**config.mk**
```make
export PLATFORM = asap7
export DESIGN_NAME = mips_trace_buf
export DESIGN_NICKNAME = d
export VERILOG_FILES = /design/src/rtl/mips_trace_buf.sv
export SDC_FILE = /design/constraint.sdc
export NUM_CORES = 2
export LEC_CHECK = 0
export ABC_AREA = 1
export CORE_UTILIZATION = 45
export CORNER = TC
export CTS_BUF_LIST = BUFx4_ASAP7_75t_R BUFx8_ASAP7_75t_R
export DETAILED_ROUTE_END_ITERATION = 8
export DONT_BUFFER_PORTS = 1
export SLEW_MARGIN = 20
export SYNTH_ARGS = -nofsm -noshare
export SYNTH_HDL_FRONTEND = slang
export SYNTH_SLANG_ARGS = --single-unit
```
**constraint.sdc**
```tcl
# times in ps, capacitances in fF
create_clock -name clk -period 875 [get_ports clk]
set_input_delay 87.5 -clock clk [delete_from_list [all_inputs] [get_ports clk]]
set_output_delay 87.5 -clock clk [all_outputs]
set_load 0.5 [all_outputs]
```
**src/rtl/mips_trace_buf.sv**
```systemverilog
// mips_trace_buf: captures GPR (W stage) and DM (M stage) writes as cycle-stamped
// records in a FIFO drained over a valid/ready port, with per-channel filtering and drop counting.
`default_nettype none

module mips_trace_buf #(
    parameter int DEPTH = 16,
    parameter int CNT_W = 16
) (
    input  logic                       clk,
    input  logic                       rst_n,
    input  logic                       gpr_wr,
    input  logic [4:0]                 gpr_waddr,
    input  logic [31:0]                gpr_wd,
    input  logic [31:0]                instr_w,
    input  logic                       dm_wr,
    input  logic [31:0]                dm_addr,
    input  logic [31:0]                dm_din,
    input  logic [31:0]                instr_m,
    input  logic [1:0]                 en_mask,
    input  logic                       skip_r0,
    input  logic                       flush,
    output logic                       tr_valid,
    input  logic                       tr_ready,
    output logic [1:0]                 tr_kind,
    output logic [31:0]                tr_instr,
    output logic [31:0]                tr_addr,
    output logic [31:0]                tr_data,
    output logic [31:0]                tr_cycle,
    output logic [CNT_W-1:0]           drop_cnt,
    output logic [$clog2(DEPTH):0]     level
);

    localparam int AW = $clog2(DEPTH);
    localparam logic [AW:0] DEPTH_L = (AW+1)'(DEPTH);

    typedef struct packed {
        logic [1:0]  kind;
        logic [31:0] instr;
        logic [31:0] addr;
        logic [31:0] data;
        logic [31:0] cyc;
    } rec_t;

    rec_t              mem_q [DEPTH];
    logic [AW-1:0]     wptr_q, wptr_d, rptr_q, rptr_d;
    logic [AW:0]       level_q, level_d, free;
    logic [31:0]       cycle_q;
    logic [CNT_W-1:0]  drop_q, drop_d;
    logic [CNT_W:0]    drop_sum;
    logic              g_ev, d_ev, push_g, push_d, pop;
    logic [1:0]        n_drop;
    rec_t              rec_g, rec_d, head;

    always_comb begin
        g_ev   = gpr_wr & en_mask[0] & ~(skip_r0 & (gpr_waddr == 5'd0));
        d_ev   = dm_wr & en_mask[1];
        free   = DEPTH_L - level_q;
        push_g = 1'b0;
        push_d = 1'b0;
        // With one slot left the older W-stage write wins; DM only fits if GPR is idle.
        if (free >= (AW+1)'(2)) begin
            push_g = g_ev;
            push_d = d_ev;
        end else if (free == (AW+1)'(1)) begin
            push_g = g_ev;
            push_d = d_ev & ~g_ev;
        end
        n_drop   = {1'b0, g_ev & ~push_g} + {1'b0, d_ev & ~push_d};
        pop      = tr_valid & tr_ready;
        drop_sum = {1'b0, drop_q} + (CNT_W+1)'(n_drop);

        rec_g = '{kind: 2'b01, instr: instr_w, addr: {27'd0, gpr_waddr},
                  data: gpr_wd, cyc: cycle_q};
        rec_d = '{kind: 2'b10, instr: instr_m, addr: dm_addr,
                  data: dm_din, cyc: cycle_q};

        wptr_d  = wptr_q + AW'(push_g) + AW'(push_d);
        rptr_d  = rptr_q + AW'(pop);
        level_d = level_q + (AW+1)'(push_g) + (AW+1)'(push_d) - (AW+1)'(pop);
        drop_d  = drop_sum[CNT_W] ? {CNT_W{1'b1}} : drop_sum[CNT_W-1:0];
        if (flush) begin
            wptr_d  = '0;
            rptr_d  = '0;
            level_d = '0;
            drop_d  = drop_q;
        end
    end

    always_ff @(posedge clk or negedge rst_n) begin
        if (!rst_n) begin
            wptr_q  <= '0;
            rptr_q  <= '0;
            level_q <= '0;
            cycle_q <= '0;
            drop_q  <= '0;
        end else begin
            wptr_q  <= wptr_d;
            rptr_q  <= rptr_d;
            level_q <= level_d;
            cycle_q <= cycle_q + 32'd1;
            drop_q  <= drop_d;
        end
    end

    // Storage is deliberately left unreset; validity is tracked by level alone.
    always_ff @(posedge clk) begin
        if (!flush) begin
            if (push_g) mem_q[wptr_q] <= rec_g;
            if (push_d) mem_q[wptr_q + AW'(push_g)] <= rec_d;
        end
    end

    always_comb begin
        head     = mem_q[rptr_q];
        tr_valid = (level_q != '0);
        tr_kind  = tr_valid ? head.kind  : 2'b00;
        tr_instr = tr_valid ? head.instr : 32'd0;
        tr_addr  = tr_valid ? head.addr  : 32'd0;
        tr_data  = tr_valid ? head.data  : 32'd0;
        tr_cycle = tr_valid ? head.cyc   : 32'd0;
        drop_cnt = drop_q;
        level    = level_q;
    end

endmodule

`default_nettype wire

```
### Word level (Yosys, flattened, before mapping)

Memories as Yosys holds them, arrays and structs flattened.
Index checks and enable logic that the tools add are counted.

| word-level totals | value |
|---|---|
| output and inout bits | 152 |
| bits in writable memories | 2080 |
| word-level logic and storage cells | 51 |
| input bits | 174 |
| bits in registers | 61 |
| memories kept | 1 |

Memory list:

| name | words | width | rd ports | clocked after Yosys merged registers in | write ports | line | RTL |
|---|---|---|---|---|---|---|---|
| mem_q | 16 | 130 | 1 | 0 | 2 | 44 | `rec_t mem_q [DEPTH];` |

| operators by class | value |
|---|---|
| add/sub/neg operators | 10 |
| equal/unequal tests | 1 |
| muxes and demuxes | 19 |
| order comparisons | 1 |
| reduce and logical (&&, ||, !) cells | 2 |
| bitwise operators | 12 |

Operator list:

| operator | number |
|---|---|
| $mux W32 | 4 |
| $add A32 B1 Y32 const B | 1 |
| $add A16 B2 Y17 | 1 |
| $mux W16 | 1 |
| $add A4 B1 Y4 | 3 |
| $add A5 B1 Y5 | 2 |
| $mux W1 | 10 |
| $and A1 B1 Y1 | 8 |
| $mux W4 | 2 |
| $eq A5 B1 Y1 const B | 1 |
| $ge A5 B2 Y1 const B | 1 |
| $logic_not A5 Y1 | 1 |
| $mux W5 | 1 |
| $reduce_bool A5 Y1 | 1 |
| $sub A5 B1 Y5 | 1 |
| $sub A5 B5 Y5 const A | 1 |
| $not A1 Y1 | 4 |
| $add A1 B1 Y2 | 1 |
| $mux W2 | 1 |

### Logic depth before layout (Yosys ltp)

| depth | value |
|---|---|
| word-level depth | 13 |
| depth in mapped cells | 17 |
| depth with buffers taken out | 16 |

### Worst setup path after synthesis

Ideal clock, no wire load.

| timing path | value |
|---|---|
| path type | input -> register |
| start | input port gpr_waddr[2] |
| end | register drop_q[13], in the netlist drop_cnt[13] |
| path buffers | 1 |
| setup time | 28.4 ps |
| required time | 846.6 ps |
| cell stages on the path | 16 |
| slack | 370.8 ps |
| arrival | 475.8 ps |
| cell sequence | BUFx3 NOR2x1 NAND2x1 OAI21x1 NAND2x1 AND3x1 FAx1 INVx1 AND4x1 NAND2x1 NOR2x1 AND3x1 AND3x1 NAND2x1 XOR2x2 NAND2x1 |

| on the way | value |
|---|---|
| cells in the longest elaborated chain, start to end | 13 |
| elaborated cells between the ends (all ways) | 17 |
| those cells by class | 2 x add/sub; 5 x mux; 9 x bitwise; 1 x reduce/logical |

RTL lines:

| item | line | RTL |
|---|---|---|
| from (decl) | 12 | `input logic [4:0] gpr_waddr,` |
| $logic_not A5 Y1 (*) | 55 | `g_ev = gpr_wr & en_mask[0] & ~(skip_r0 & (gpr_waddr == 5'd0));` |
| $and A1 B1 Y1 (*) | 55 |  |
| $not A1 Y1 (*) | 55 |  |
| $and A1 B1 Y1 (*) | 55 |  |
| $not A1 Y1 | 66 | `push_d = d_ev & ~g_ev;` |
| $and A1 B1 Y1 | 66 |  |
| $mux W1 | 64 | `end else if (free == (AW+1)'(1)) begin` |
| $mux W1 | 61 | `if (free >= (AW+1)'(2)) begin` |
| $not A1 Y1 | 68 | `n_drop = {1'b0, g_ev & ~push_g} + {1'b0, d_ev & ~push_d};` |
| $and A1 B1 Y1 | 68 |  |
| $add A1 B1 Y2 (*) | 68 |  |
| $add A16 B2 Y17 (*) | 70 | `drop_sum = {1'b0, drop_q} + (CNT_W+1)'(n_drop);` |
| $mux W16 (*) | 80 | `drop_d = drop_sum[CNT_W] ? {CNT_W{1'b1}} : drop_sum[CNT_W-1:0];` |
| to (signal assigned) | 101 | `drop_q <= drop_d;` |
| to (decl) | 48 | `logic [CNT_W-1:0] drop_q, drop_d;` |

Every way passes the cells marked *; elsewhere a longest branch is shown, timed or not.
A chain may end at the register's enable or synchronous reset.

### Worst setup path in the final report

| timing path | value |
|---|---|
| start | register rptr_q[1] |
| end | output port tr_cycle[30] |

| on the way | value |
|---|---|
| cells in the longest elaborated chain, start to end | 2 |

RTL lines:

| item | line | RTL |
|---|---|---|
| from (decl) | 45 | `logic [AW-1:0] wptr_q, wptr_d, rptr_q, rptr_d;` |
| from (signal assigned) | 98 | `rptr_q <= rptr_d;` |
| $mem_v2 Z16 W130 | n/a |  |
| $mux W32 | 120 | `tr_cycle = tr_valid ? head.cyc : 32'd0;` |
| to (decl) | 28 | `output logic [31:0] tr_cycle,` |

No other way between the ends.

==> reports/results.txt <==
Outcome: completed
Non-Filler Instances: 14600
Drt drc: 0
Antenna-violating nets left: 0
Fmax: 1340 MHz
Routability congestion estimate: 0.577
Final Max Slew Viols: 0
Worst endpoint required time: 788 ps
Core box area: 3700 um2
CTS clock-pin slew for the worst setup and hold paths: 16 ps
Worst-case reg-to-reg path depth: 10
Placed cell count: 13300
Worst slew margin: 7.47%
Avg Cell Area, Syn: 0.122 um2
Power per standard cell area: 5380 nW/um2
TritonCTS Buffers: 279
Area growth from synthesis to layout: 5.11%
Share of Yosys cell area claimed by the top area cell type: 36.2%
Most used cell, CP: AO21x1
Die width: 63.0 um
I/O Pins: 326
WP data arrival: 661 ps
Period Utilization, post-route: 85.5%
Reg-to-reg endpoint: mem_q[14][15]
Ant. Diodes: 0
Setup_tns: 0 ps
Async set-reset flop share out of synthesis: 2.85%
Hold Path Class: primary input to flip-flop
Slowest CP cell: BUFx3
Worst skew pair latency: 135 ps
Syn Inst Count: 13700
Crit. End Element: primary output
Vias in the first global route: 113000
Total track usage: 14.7%
Synth warn: 1
Die H: 63.0 um
Crit-path max FO: 119
Leak: 1750 nW
Vias per inst: 8.74
WL final: 50.1 mm
First-pass GRT wire length: 71.6 mm
CTS root buf: BUFx8
Least-Margin Pin Slew: 296 ps
Initial DRC count: 2135
R2R setup slack: 170 ps
Clk_skew: 13.0 ps
Post-synth top area cell: DFFHQNx1
Grt total ovfl: 0
CTS Sinks: 2141
Hold Fails Final Rpt: 0
Max Buffers Root-to-Sink: 4
Die area: 3970 um2
Post-CTS setup buffers: 0
Post-Syn Area: 1670 um2
Initial core utilization: 45.2%
Cell variety after synth: 38
TritonCTS clock tree: done
CP Buf/Inv Count: 2
Final min period: 748 ps
Post-place setup slack: 212 ps
Largest net degree at the start of global routing: 183
Synth top cells by count: AO21x1 (2679), NAND2x1 (2297), DFFHQNx1 (2080)
WL/cell: 3.44 um
Family with the most delay on the worst path: buffers and inverters
PnR worst setup slack: 127 ps
Ordered cell list for the critical path: BUFx10 > BUFx3 > AO21x1 > AO21x1 > AO21x1 > AO21x1 > AOI21x1
1st-pass router iterations: 7
DR vias: 127000
H-tree depth reported by CTS: 5
Synth Register Bits: 2141
Crit. Startpoint: rptr_q[1]
Startpoint type of the worst setup path: flip-flop
Nets: 13900
Worst R2R Start: wptr_q[3]
Final HPWL DP: 27.7 mm
Max Cap Violations: 0
Register area share after synthesis: 37.6%
Port buffer count: 0
CP endpoint: tr_cycle[30]
Hold slack final: 23.6 ps
Most common cell in the synthesized netlist: AO21x1
Largest cells by area after synthesis: DFFHQNx1 (36%), AO21x1 (14%), NAND2x1 (12%)
Critical path depth in cells: 7
Peak VDD IR: 0.00245 V
RSZ-0062 raised after global routing: no
Final setup fails: 0
Ratio of cells with drive above 1 in the final layout: 16.5%
Crit-path max cell delay: 111 ps
Crit path kind: flip-flop to primary output
Site Rows: 225
FILL cells: 18600
Ys flop type: DFFHQNx1
[kinds of logic (layout without fill, tap and decap cells)]
logic type / after synthesis / after routing / share of synthesized area [%]
compound gates: 5301 / 5301 / 33.0
simple gates: 3695 / 3695 / 19.9
buf+inv: 2504 / 2648 / 9.14
flops: 2141 / 2141 / 37.6
xor+xnor: 35 / 35 / 0.335
fa+ha+maj: 3 / 3 / 0.0366
other cells: 1 / 61 / 0.00261
[cell usage in the layout (no fill, tap or decap), types with 9 or more instances in the layout]
master,synthesis,routed
BUFx3,147,137
AND2x2,659,659
BUFx24,0,18
DFFHQNx1,2080,2080
AO21x1,2679,2679
AND3x1,518,518
BUFx4,1,96
INVx4,0,9
INVx2,8,21
BUFx8,0,344
BUFx6f,5,75
OAI22x1,324,324
NOR2x1,73,73
TIEHIx1,1,61
AOI21x1,1212,1212
DFFASRHQNx1,61,61
INVx1,1136,1130
AOI22x1,69,69
XOR2x2,35,35
NAND3x1,109,109
OA21x2,51,51
NAND2x1,2297,2297
AO221x1,45,45
INVx3,1,14
BUFx2,1179,770
BUFx10,0,30
OAI21x1,916,916
[worst min-delay path by stage]
stage                             from            end  slack (ps)  cells past startpoint
final                        dm_din[2]   mem_q[6][34]          24                      3
after global routing       instr_w[29]  mem_q[5][125]           9                      4
after CTS                   gpr_wd[31]   mem_q[7][63]        0.01                      4
after detailed placement  mem_q[3][72]   mem_q[3][72]          50                      1
after global placement    mem_q[7][85]   mem_q[7][85]          50                      1
after floorplan             cycle_q[0]     cycle_q[0]          44                      0
[repair_timing]
action | in CTS | in global routing
gates resized for setup | 0 | 0
endpoints found under the setup margin | 0 | 0
hold buffers | 770 | 0
endpoints found under the hold margin | 1614 | 0
[state kept, by name, summed over array words and instances (netlist names)]
signal    cells
drop_cnt     16
cycle_q      32
level         5
mem_q      2080
wptr_q        4
rptr_q        4
[metrics by stage]
stage	cell area, um2	total power [mW]	util, %
2_1_floorplan	1680	6.40	-
3_3_place_gp	1620	6.71	43.8
3_5_place_dp	1620	6.74	43.8
4_1_cts	1750	9.43	47.3
5_1_grt	1760	9.72	47.5
6_report	1760	9.46	47.5
[tightest hold or removal path: cells and delay by family]
family                 cells  cell delay [ps]
AOI/OAI and AO/OA          1               20
buffers and inverters      1               40
and+or+nand+nor            1                7
[power breakdown]
| part | internal [mW] | leakage [nW] | switching [mW] |
|---|---|---|---|
| combinational | 1.25 | 1190 | 1.50 |
| sequential | 3.75 | 466 | 0.329 |
| clock | 1.53 | 96.0 | 1.10 |
[layout make-up]
type | instances | area, um2 | share of cell area (%)
clock inverters | 32 | 2.32 | 0.132
multi-input cells | 9034 | 892 | 50.7
well taps | 677 | 19.7 | 1.12
tie cells | 61 | 2.67 | 0.152
flip-flops and latches | 2141 | 630 | 35.8
inverters | 1145 | 50.5 | 2.87
clock buffers | 440 | 70.0 | 3.98
repair buffers | 1031 | 93.4 | 5.31
[layer usage]
layer / global-route usage, % / vias to the layer above / routed length, um
M1: - / 45100 / -
M2: 33.7 / 72000 / 17900
M3: 31.0 / 9188 / 24800
M4: 3.67 / 1003 / 5980
M5: 2.61 / 8 / 1360
M6: 0 / 9 / 7
M7: 0.0830 / - / 34
Power figures use the tool's default switching activity.
